===== config.mk =====
export PLATFORM = ihp-sg13g2
export DESIGN_NAME = spi_flash_block_reader
export DESIGN_NICKNAME = d
export VERILOG_FILES = /design/src/rtl/spi_flash_block_reader.sv
export SDC_FILE = /design/constraint.sdc
export NUM_CORES = 1
export LEC_CHECK = 0
export BUFFER_PORTS_ARGS = -buffer_cell sg13g2_buf_2
export CORE_ASPECT_RATIO = 0.6
export CORE_UTILIZATION = 40
export CTS_BUF_LIST = sg13g2_buf_16
export CTS_CLUSTER_DIAMETER = 50
export DETAILED_ROUTE_END_ITERATION = 10
export SLEW_MARGIN = 30
export SYNTH_ARGS = -nofsm -noshare
export SYNTH_HDL_FRONTEND = slang
export SYNTH_SLANG_ARGS = --single-unit

===== constraint.sdc =====
create_clock -name i_clk -period 2 [get_ports i_clk]
set_input_delay 0.1 -clock i_clk [delete_from_list [all_inputs] [get_ports i_clk]]
set_output_delay 0.1 -clock i_clk [all_outputs]
set_load 0.05 [all_outputs]

===== src/rtl/spi_flash_block_reader.sv =====
// SPI (mode 3) flash block reader: issues a read command plus address, optionally
// clocks dummy cycles, then streams BLOCK_SIZE received bytes out as BRAM write strobes.
module spi_flash_block_reader #(
    parameter int unsigned BLOCK_SIZE  = 512,
    parameter int unsigned SPI_CLK_DIV = 10,
    parameter int unsigned ADDR_BYTES  = 3,
    parameter int unsigned FAST_READ   = 0,
    localparam int unsigned IdxW       = (BLOCK_SIZE > 1) ? $clog2(BLOCK_SIZE) : 1
) (
    input  logic                      i_clk,
    input  logic                      i_rst,
    input  logic [8*ADDR_BYTES-1:0]   i_read_addr,
    input  logic                      i_read_stb,
    input  logic                      i_abort,
    output logic                      o_busy,
    output logic                      o_read_done_stb,
    output logic                      o_write_bram_stb,
    output logic [IdxW-1:0]           o_write_bram_addr,
    output logic [7:0]                o_write_bram_data,
    output logic                      o_spi_cs_n,
    output logic                      o_spi_clk,
    output logic                      o_spi_mosi,
    input  logic                      i_spi_miso
);

    localparam int unsigned TxW      = 8 + 8 * ADDR_BYTES;
    localparam int unsigned AddrBits = 8 * ADDR_BYTES;

    localparam logic [7:0] Cmd = (ADDR_BYTES == 4) ? ((FAST_READ != 0) ? 8'h0C : 8'h13)
                                                   : ((FAST_READ != 0) ? 8'h0B : 8'h03);

    typedef enum logic [2:0] {
        StIdle,
        StCsSetup,
        StCmd,
        StAddr,
        StDummy,
        StData,
        StCsHold
    } state_e;

    state_e             state_q, state_d;
    logic [7:0]         div_q, div_d;
    logic [5:0]         bit_q, bit_d;
    logic [IdxW-1:0]    idx_q, idx_d;
    logic [TxW-1:0]     tx_q, tx_d;
    logic [7:0]         rx_q, rx_d;
    logic               cs_n_q, cs_n_d;
    logic               sclk_q, sclk_d;
    logic               mosi_q, mosi_d;
    logic               busy_q, busy_d;
    logic               wstb_q, wstb_d;
    logic               done_q, done_d;
    logic [IdxW-1:0]    waddr_q, waddr_d;
    logic [7:0]         wdata_q, wdata_d;
    logic               tick;

    assign tick = (state_q != StIdle) && (div_q == 8'(SPI_CLK_DIV - 1));

    always_comb begin
        state_d = state_q;
        div_d   = tick ? 8'd0 : div_q + 8'd1;
        bit_d   = bit_q;
        idx_d   = idx_q;
        tx_d    = tx_q;
        rx_d    = rx_q;
        cs_n_d  = cs_n_q;
        sclk_d  = sclk_q;
        mosi_d  = mosi_q;
        busy_d  = busy_q;
        wstb_d  = 1'b0;
        done_d  = 1'b0;
        waddr_d = waddr_q;
        wdata_d = wdata_q;

        unique case (state_q)
            StIdle: begin
                div_d = 8'd0;
                if (i_read_stb) begin
                    state_d = StCsSetup;
                    cs_n_d  = 1'b0;
                    sclk_d  = 1'b1;
                    mosi_d  = 1'b1;
                    busy_d  = 1'b1;
                    tx_d    = {Cmd, i_read_addr};
                    bit_d   = 6'd0;
                    idx_d   = '0;
                    rx_d    = 8'd0;
                end
            end
            StCsSetup: begin
                // bit_q counts setup ticks; the second one launches the first command bit
                if (tick) begin
                    if (bit_q == 6'd0) begin
                        bit_d = 6'd1;
                    end else begin
                        sclk_d  = 1'b0;
                        mosi_d  = tx_q[TxW-1];
                        tx_d    = tx_q << 1;
                        bit_d   = 6'd0;
                        state_d = StCmd;
                    end
                end
            end
            StCmd, StAddr, StDummy, StData: begin
                if (tick) begin
                    if (sclk_q) begin
                        sclk_d = 1'b0;
                        if (state_q == StCmd || state_q == StAddr) begin
                            mosi_d = tx_q[TxW-1];
                            tx_d   = tx_q << 1;
                        end else begin
                            mosi_d = 1'b1;
                        end
                    end else begin
                        sclk_d = 1'b1;
                        bit_d  = bit_q + 6'd1;
                        case (state_q)
                            StCmd: begin
                                if (bit_q == 6'd7) begin
                                    bit_d   = 6'd0;
                                    state_d = StAddr;
                                end
                            end
                            StAddr: begin
                                if (bit_q == 6'(AddrBits - 1)) begin
                                    bit_d   = 6'd0;
                                    state_d = (FAST_READ != 0) ? StDummy : StData;
                                end
                            end
                            StDummy: begin
                                if (bit_q == 6'd7) begin
                                    bit_d   = 6'd0;
                                    state_d = StData;
                                end
                            end
                            StData: begin
                                rx_d = {rx_q[6:0], i_spi_miso};
                                if (bit_q == 6'd7) begin
                                    bit_d   = 6'd0;
                                    wstb_d  = 1'b1;
                                    waddr_d = idx_q;
                                    wdata_d = {rx_q[6:0], i_spi_miso};
                                    idx_d   = idx_q + 1'b1;
                                    if (idx_q == IdxW'(BLOCK_SIZE - 1)) begin
                                        state_d = StCsHold;
                                    end
                                end
                            end
                            default: ;
                        endcase
                    end
                end
            end
            StCsHold: begin
                if (tick) begin
                    state_d = StIdle;
                    cs_n_d  = 1'b1;
                    sclk_d  = 1'b1;
                    mosi_d  = 1'b1;
                    busy_d  = 1'b0;
                    done_d  = 1'b1;
                    bit_d   = 6'd0;
                    idx_d   = '0;
                end
            end
            default: begin
                state_d = StIdle;
            end
        endcase

        // Abort only applies to an active transaction; a strobe in the same idle cycle wins.
        if (i_abort && state_q != StIdle) begin
            state_d = StIdle;
            div_d   = 8'd0;
            bit_d   = 6'd0;
            idx_d   = '0;
            rx_d    = 8'd0;
            cs_n_d  = 1'b1;
            sclk_d  = 1'b1;
            mosi_d  = 1'b1;
            busy_d  = 1'b0;
            wstb_d  = 1'b0;
            done_d  = 1'b0;
        end
    end

    always_ff @(posedge i_clk or posedge i_rst) begin
        if (i_rst) begin
            state_q <= StIdle;
            div_q   <= 8'd0;
            bit_q   <= 6'd0;
            idx_q   <= '0;
            tx_q    <= '0;
            rx_q    <= 8'd0;
            cs_n_q  <= 1'b1;
            sclk_q  <= 1'b1;
            mosi_q  <= 1'b1;
            busy_q  <= 1'b0;
            wstb_q  <= 1'b0;
            done_q  <= 1'b0;
            waddr_q <= '0;
            wdata_q <= 8'd0;
        end else begin
            state_q <= state_d;
            div_q   <= div_d;
            bit_q   <= bit_d;
            idx_q   <= idx_d;
            tx_q    <= tx_d;
            rx_q    <= rx_d;
            cs_n_q  <= cs_n_d;
            sclk_q  <= sclk_d;
            mosi_q  <= mosi_d;
            busy_q  <= busy_d;
            wstb_q  <= wstb_d;
            done_q  <= done_d;
            waddr_q <= waddr_d;
            wdata_q <= wdata_d;
        end
    end

    assign o_busy            = busy_q;
    assign o_read_done_stb   = done_q;
    assign o_write_bram_stb  = wstb_q;
    assign o_write_bram_addr = waddr_q;
    assign o_write_bram_data = wdata_q;
    assign o_spi_cs_n        = cs_n_q;
    assign o_spi_clk         = sclk_q;
    assign o_spi_mosi        = mosi_q;

endmodule


==> results_dict.tcl, run 1 <==
set metrics [dict create \
    cts_setup_buffers 0 \
    cellLeakagePower_nw 741 \
    die_width_um 222 \
    drv_fanout 1 \
    clk_latency_ns 0.22 \
    fin_ws_ns 0.375 \
    criticalPathCategory "reg -> reg" \
    period_share 0.813 \
    finalSetupTns_ns 0 \
    dp_hpwl_um 10700 \
    final_layout_size_suffix_gt1_frac 0.144 \
    ant_nets 0 \
    wirelength_um 14100 \
    rows 29 \
    max_slew.worst_pin.slew_ns 0.532 \
    busiest_layer "Metal2" \
    clkTransAtPathRegs_ns 0.03 \
    grtUsagemetal2 0.135 \
    cts_tree "done" \
    synth.net_count 467 \
    multi_input_area_um2 3570 \
    postCtsHoldBufs 0 \
    grt_pass1_wl_um 22700 \
    die_h_um 147 \
    status "finished with violations" \
    critical_path_buf_inv_count 1 \
    fmax_ghz 0.615 \
    syn-cell-area_um2 8360 \
    place_congestion 0.472 \
    final_max_slew_viol_count 0 \
    syn_inst 438 \
    avgSynthCellArea_um2 19.1 \
    antenna_found_initial 0 \
    ys_warn_count 1 \
    rsz0062_at_grt "false" \
    min_path_type "in -> reg" \
    firstDrtPassIters 4 \
    fillers 1152 \
    cp.arrival_ns 1.71 \
    ctsRootBufferMaster "buf_16" \
    grt_use_metal3 0.108 \
    core_area_um2 20400 \
    violations "fanout limit" \
    skew_ns 0.0229 \
    io_pins 52 \
    synth_seq_cells 88 \
    die_area_um2 32600 \
    layout_min_cycle_time_ns 1.63 \
    critPathTopFamily "simple AND/OR/NAND/NOR gates" \
    cpMaxStageDelayCell "or4_1" \
    htreeDepth 4 \
    cts_buffers 17 \
    via_per_inst 6.33 \
    well_tap_count 0 \
    drv_cap 0 \
    path_cells "or4_1 > or3_1 > nor3_2 > nand4_1 > buf_1 > mux2_1" \
    initial_core_util 0.409 \
    finalHoldViolCount 0 \
    end_kind "flip-flop" \
    cpPeakStageDelay_ns 0.25 \
    drtIter0Drc 152 \
    finalSetupViolCount 0 \
    grt_max_degree 17 \
    start_kind "flip-flop" \
    clock_sinks 88 \
    synth_seq_area_share 0.516 \
    vdd_drop_max_mv 5.67 \
    cts_max_path_buffers 2 \
    port_buffers 51 \
    grt_pass1_vias 3577 \
    pre_cts_slack_ns 0.381 \
    antenna_cells 0 \
    powerDensity_nw_per_um2 705 \
    required_ns 2.09 \
    worst-r2r-setup-slack_ns 0.37 \
    syn_to_final_growth_pct 14.8 \
    post-route-drc-count 0 \
    grt_usage 0.0602 \
    cts_resized 0 \
    use_metal4 0 \
    seq_area_um2 4310 \
    grt_overflow 0 \
    wl_per_cell_um 27.1 \
    p_total_mw 6.76 \
    vias 3293 \
    slew-limit-headroom 0.788 \
    synth_cell_types 31 \
    cp_max_fo 8 \
    nNetsFinal 543 \
]
[worst register-to-register path: stages, from the launching register on]
cell and delay [ns]:
dfrbpq_1 0.19, or4_1 0.25, or3_1 0.24, nor3_2 0.15, nand4_1 0.23, buf_1 0.25
mux2_1 0.18
[placed cells by master (no fill, tap or decap), types with 2 or more instances in the layout]
cell type  instances
nor2_1            25
nor4_1             5
dfrbpq_1          88
a21oi_1           20
xnor2_1            3
nor3_1             9
buf_1             37
nor3_2             3
nand2_1           21
inv_1             30
a22oi_1            4
or2_1              5
or3_1              4
buf_2             52
and2_1            26
nand3_1           10
mux2_1            82
nor2b_1            3
a21o_1            12
and3_1             7
nand4_1            8
a221oi_1           4
nand3b_1           2
nand2b_1          11
and4_1             5
xor2_1             4
buf_16            17
o21ai_1           19
[layout make-up]
type,instances,share of cell area
clock inverters,8,0.00454
inverters,22,0.0125
flip-flops and latches,88,0.449
clock buffers,17,0.0804
multi-input cells,294,0.372
repair buffers,91,0.0812
[state kept, by name, indices dropped and copies added, names as in the netlist]
register and cells:
o_spi_cs_n 1, rx_q 7, o_spi_clk 1, idx_q 9
o_write_bram_addr 9, o_busy 1, state_q 3, bit_q 6
o_write_bram_data 8, div_q 8, o_read_done_stb 1, tx_q 32
o_write_bram_stb 1, o_spi_mosi 1
[worst paths after layout]
path	startpoint	to	depth (start not counted)
min	i_spi_miso	o_write_bram_data[0]	2
max in group asynchronous	i_rst	tx_q[1]	5
max reg2reg	div_q[5]	o_write_bram_addr[0]	6
max	div_q[5]	o_write_bram_addr[0]	6
min in group asynchronous	i_rst	tx_q[25]	2
min reg2reg	div_q[0]	div_q[0]	1
[per-stage QoR]
step / hold WS [ns] / cells / utilization / instance area [um2]
floorplan: 0.209 / 438 / - / 8360
global placement: 0.280 / 495 / 0.430 / 8780
global route: 0.0384 / 520 / 0.470 / 9590
finish: 0.0777 / 520 / 0.470 / 9590
CTS: 0.0567 / 520 / 0.470 / 9590
detailed placement: 0.288 / 495 / 0.430 / 8780
[synthesized netlist by cell type]
master,n,area [um2]
and3_1,7,88.9
or3_1,4,50.8
buf_2,13,118
a21oi_1,20,181
a22oi_1,4,43.4
or2_1,5,45.4
nor3_1,9,81.6
o21ai_1,19,172
buf_1,14,102
nand3_1,10,90.7
nand2_1,21,152
dfrbpq_1,88,4310
a221oi_1,4,58.1
nor2_1,25,181
nand4_1,8,87.1
xnor2_1,3,43.5
a21o_1,12,152
buf_8,4,94.3
or4_1,1,14.5
nor4_1,5,54.4
nand3b_1,2,25.4
xor2_1,4,58.1
inv_1,22,120
and4_1,5,72.6
mux2_1,82,1490
and2_1,26,236
nor2b_1,3,27.2
nor3_2,3,49.0
buf_4,3,43.5
nand2b_1,11,99.8
nor2b_2,1,12.7
[power by group]
| group | total [mW] | switching, mW | internal [mW] |
|---|---|---|---|
| clock network | 1.79 | 0.556 | 1.24 |
| registers | 3.13 | 0.165 | 2.97 |
| logic | 1.84 | 0.914 | 0.926 |
[layer usage]
| layer | wire [um] | up-vias |
|---|---|---|
| Metal3 | 6910 | 55 |
| Metal2 | 6950 | 1498 |
| Metal4 | 239 | 2 |
| Metal5 | 7 | - |
| Metal1 | - | 1738 |
[cell families (layout without fill, tap and decap cells)]
family	after synthesis	in the layout	share of synthesized area
AND/OR/NAND/NOR	146	146	0.164
flip-flops	88	88	0.516
multiplexers	82	82	0.178
AO/OA/AOI/OAI	59	59	0.0727
buffers and inverters	56	138	0.0571
XOR/XNOR	7	7	0.0122
Note: power is estimated with default switching activity, not from simulation.
==> run 2: changes to the inputs <==
Clock period 2 ns to 1.6 ns, I/O delays scaled along.
==> results_dict.tcl, run 2 (synthesis gave the netlist of run 1 again) <==
set metrics [dict create \
    cp.arrival_ns 1.61 \
    antenna_found_initial 0 \
    layout_min_cycle_time_ns 1.52 \
    rows 29 \
    cpMaxStageDelayCell "dfrbpq_1" \
    cellLeakagePower_nw 736 \
    end_kind "flip-flop" \
    cpPeakStageDelay_ns 0.26 \
    violations "fanout limit" \
    cts_buffers 17 \
    fillers 1154 \
    criticalPathCategory "reg -> reg" \
    critPathTopFamily "buffers and inverters" \
    cp.depth 8 \
    grt_max_degree 17 \
    start_kind "flip-flop" \
    cp_max_fo 8 \
    largest_reg_flops 32 \
    die_area_um2 32600 \
    well_tap_count 0 \
    top_register "tx_q" \
    wirelength_um 14400 \
    final_max_slew_viol_count 0 \
    drv_cap 0 \
    cts_max_path_buffers 2 \
    drv_fanout 1 \
    post-route-drc-count 0 \
    cts_tree "done" \
    period_share 0.949 \
    critical_path_buf_inv_count 4 \
    fin_cells 529 \
    finalSetupViolCount 0 \
    syn_to_final_growth_pct 16.5 \
    port_buffers 51 \
    firstDrtPassIters 4 \
    final_layout_size_suffix_gt1_frac 0.170 \
    min_path_type "in -> reg" \
    grt_usage 0.0620 \
    clkTransAtPathRegs_ns 0.02 \
    grt_pass1_vias 3698 \
    antenna_cells 0 \
    required_ns 1.69 \
    path_cells "buf_1 > inv_1 > a221oi_1 > or2_1 > a22oi_1 > buf_2 > buf_2 > mux2_1" \
    max_slew.worst_pin.slew_ns 0.321 \
    ant_nets 0 \
    finalSetupTns_ns 0 \
    multi_input_area_um2 3590 \
    vias 3370 \
    htreeDepth 4 \
    io_pins 52 \
    seq_area_um2 4310 \
    drtIter0Drc 137 \
    slew-limit-headroom 0.872 \
    finalHoldViolCount 0 \
    fin_util 0.477 \
    fmax_ghz 0.659 \
    place_congestion 0.475 \
    reg2reg_from "state_q[0]" \
    wl_per_cell_um 27.3 \
    layout_commonest_cell "dfrbpq_1" \
    nNetsFinal 552 \
    grt_overflow 0 \
    vdd_drop_max_mv 12.9 \
    dp_hpwl_um 11000 \
    hold_path_startpoint "i_spi_miso" \
    via_per_inst 6.37 \
    die_h_um 147 \
    ctsRootBufferMaster "buf_16" \
    die_width_um 222 \
    worstRegToRegCells 8 \
    holdPathStages 2 \
    powerDensity_nw_per_um2 880 \
    grt_pass1_wl_um 23500 \
    clk_latency_ns 0.21 \
    crit_top_cell "buf_2" \
    rsz0062_at_grt "false" \
    crit_path_start "state_q[0]" \
    dp.cells 503 \
    layout_common_cells "88 x dfrbpq_1, 82 x mux2_1, 60 x buf_2, 34 x buf_1, 29 x inv_1" \
    status "finished with violations" \
    clock_sinks 88 \
    initial_core_util 0.409 \
    skew_ns 0.00423 \
    core_area_um2 20400 \
]
run 2: final timing paths:
path                       slack (ns)              endpoint
hold / removal                   0.07  o_write_bram_data[0]
setup reg to reg                 0.08              tx_q[21]
min in group asynchronous        0.12              div_q[7]
hold reg to reg                  0.30              div_q[0]
setup / recovery                 0.08              tx_q[21]
max in group asynchronous        0.96  o_write_bram_addr[6]
run 2: timing repair:
action | in CTS | in global routing
setup endpoints to repair | 0 | 33
resized for setup | 0 | 4
setup buffers | 0 | 1
hold buffers | 0 | 0
run 2: power breakdown:
| group | switching, mW | internal [mW] |
|---|---|---|
| Combinational | 1.16 | 1.23 |
| Clock | 0.689 | 1.55 |
| Sequential | 0.230 | 3.71 |
run 2: layout make-up:
type / instances / share of cell area
repair buffers: 100 / 0.0921
clock buffers: 17 / 0.0792
inverters: 22 / 0.0125
clock inverters: 8 / 0.00447
multi-input cells: 294 / 0.369
flip-flops and latches: 88 / 0.443
run 2: metal layers:
| layer | routed length [um] | global-route usage | share of wire | up-vias |
|---|---|---|---|---|
| Metal5 | 57 | 0 | 0.0039 | - |
| Metal2 | 7270 | 0.144 | 0.50 | 1535 |
| Metal4 | 428 | 0.000677 | 0.030 | 5 |
| Metal1 | - | - | - | 1766 |
| Metal3 | 6690 | 0.107 | 0.46 | 64 |
run 2: metrics by stage:
stage          setup slack (ns)  instance area, um2  power [mW]  hold WS [ns]
2_1_floorplan             0.266                8360        5.80         0.189
3_3_place_gp              0.108                8870        6.21         0.282
3_5_place_dp             0.0330                8870        6.29         0.287
4_1_cts                  0.0177                9680        8.56        0.0373
5_1_grt                 0.00659                9730        8.95        0.0365
6_report                 0.0820                9730        8.57        0.0679
==> run 3: changes to the inputs <==
Settings changed: CORE_UTILIZATION 40 to 55, GPL_TIMING_DRIVEN from default to 0, PLACE_DENSITY from default to 0.77.
==> results_dict.tcl, run 3 (synthesis gave the netlist of run 1 again) <==
set metrics [dict create \
    status "finished with violations" \
    violations "fanout limit" \
    drv_cap 0 \
    core_area_um2 14400 \
    io_pins 52 \
    layout_min_cycle_time_ns 1.56 \
    via_per_inst 6.42 \
    cellLeakagePower_nw 348 \
    slew-limit-headroom 0.840 \
    criticalPathCategory "reg -> reg" \
    clock_sinks 88 \
    top_register "tx_q" \
    reg2reg_to "o_spi_mosi" \
    dp.cells 518 \
    antenna_found_initial 0 \
    grt_pass1_wl_um 24500 \
    clkTransAtPathRegs_ns 0.02 \
    finalHoldViolCount 0 \
    die_h_um 130 \
    cp.arrival_ns 1.65 \
    cts_tree "done" \
    largest_reg_flops 32 \
    worst-r2r-setup-slack_ns 0.04 \
    well_tap_count 0 \
    rows 24 \
    final_layout_size_suffix_gt1_frac 0.205 \
    cts_buffers 17 \
    htreeDepth 4 \
    wirelength_um 15400 \
    pre_cts_slack_ns -0.273 \
    ant_nets 0 \
    fillers 648 \
    holdPathStages 2 \
    start_kind "flip-flop" \
    powerDensity_nw_per_um2 877 \
    finalSetupViolCount 0 \
    port_buffers 50 \
    holdPathEnd "o_write_bram_data[0]" \
    drtIter0Drc 220 \
    fin_hold_ws_ns 0.0764 \
    dp_hpwl_um 11300 \
    period_share 0.975 \
    vias 3546 \
    reg2reg_from "div_q[5]" \
    cp_max_fo 3 \
    required_ns 1.69 \
    fmax_ghz 0.641 \
    max_slew.worst_pin.slew_ns 0.401 \
    firstDrtPassIters 4 \
    nNetsFinal 575 \
    cts_max_path_buffers 2 \
    skew_ns 0.00433 \
    grt_pass1_vias 3821 \
    syn_to_final_growth_pct 20.0 \
    die_width_um 194 \
    wl_per_cell_um 27.9 \
    post-route-drc-count 0 \
    place_congestion 0.484 \
    min_path_type "in -> reg" \
    antenna_cells 0 \
    drv_fanout 1 \
    p_total_mw 8.79 \
    grt_overflow 0 \
    final_max_slew_viol_count 0 \
    ctsRootBufferMaster "buf_16" \
    hold_path_startpoint "i_spi_miso" \
    finalSetupTns_ns 0 \
    initial_core_util 0.581 \
    fin_ws_ns 0.0407 \
    vdd_drop_max_mv 13.0 \
    postCtsHoldBufs 0 \
    grt_max_degree 17 \
    clk_latency_ns 0.22 \
    die_area_um2 25300 \
    layout_common_cells "88 x dfrbpq_1, 82 x mux2_1, 70 x buf_2, 38 x buf_1, 28 x inv_1" \
    end_kind "flip-flop" \
    worstRegToRegCells 7 \
    grt_usage 0.0829 \
    layout_commonest_cell "dfrbpq_1" \
    fin_cells 552 \
]
[run 3: worst max-delay path, cell delays in order (launching register included)]
cell and delay (ns):
dfrbpq_1 0.20, or4_1 0.26, buf_1 0.10, nor3_2 0.19, a221oi_1 0.18, buf_2 0.13, nor4_2 0.19, mux2_1 0.20
[run 3: worst max path at each step]
| stage | from | endpoint | slack [ns] | cells after the start |
|---|---|---|---|---|
| 5_1_grt | state_q[0] | bit_q[5] | -0.03 | 9 |
| 6_report | div_q[5] | o_spi_mosi | 0.04 | 7 |
| 3_5_place_dp | state_q[2] | tx_q[2] | -0.27 | 11 |
| 3_3_place_gp | div_q[4] | o_spi_clk | 0.09 | 5 |
| 2_1_floorplan | div_q[4] | o_write_bram_addr[0] | 0.27 | 8 |
| 4_1_cts | state_q[1] | tx_q[5] | 0.01 | 10 |
[run 3: timing repair]
| action | 4_1_cts | 5_1_grt |
|---|---|---|
| resized for setup | 11 | 18 |
| pin swaps | 2 | 5 |
| endpoints found under the setup margin | 47 | 59 |
| setup buffers | 4 | 5 |
[run 3: where the power goes]
group	switching [mW]	internal, mW	total (mW)
registers	0.176	3.71	3.89
logic	1.29	1.38	2.67
clock network	0.686	1.55	2.23
[run 3: through the flow]
step	cell area [um2]	utilization
floorplan	8360	-
finish	10000	0.698
global route	10000	0.698
detailed placement	9030	0.628
global placement	8810	0.613
CTS	9910	0.689
[run 3: area by class of cell]
| type | count | area [um2] | share of cell area |
|---|---|---|---|
| plain buffers | 34 | 363 | 0.0362 |
| clock buffers | 17 | 771 | 0.0769 |
| clock inverters | 8 | 43.5 | 0.00434 |
| inverters | 22 | 127 | 0.0127 |
| multi-input cells | 294 | 3610 | 0.360 |
| flip-flops and latches | 88 | 4310 | 0.430 |
| repair buffers | 89 | 802 | 0.0800 |
[run 3: per-layer routing]
layer   wire length [um]  vias to the layer above  GRT usage  part of all wire
Metal5                84                        -   0.000983            0.0055
Metal4               419                        4          0             0.027
Metal3              7320                       96      0.145              0.48
Metal2              7560                     1636      0.189              0.49
Metal1                 -                     1810          -                 -
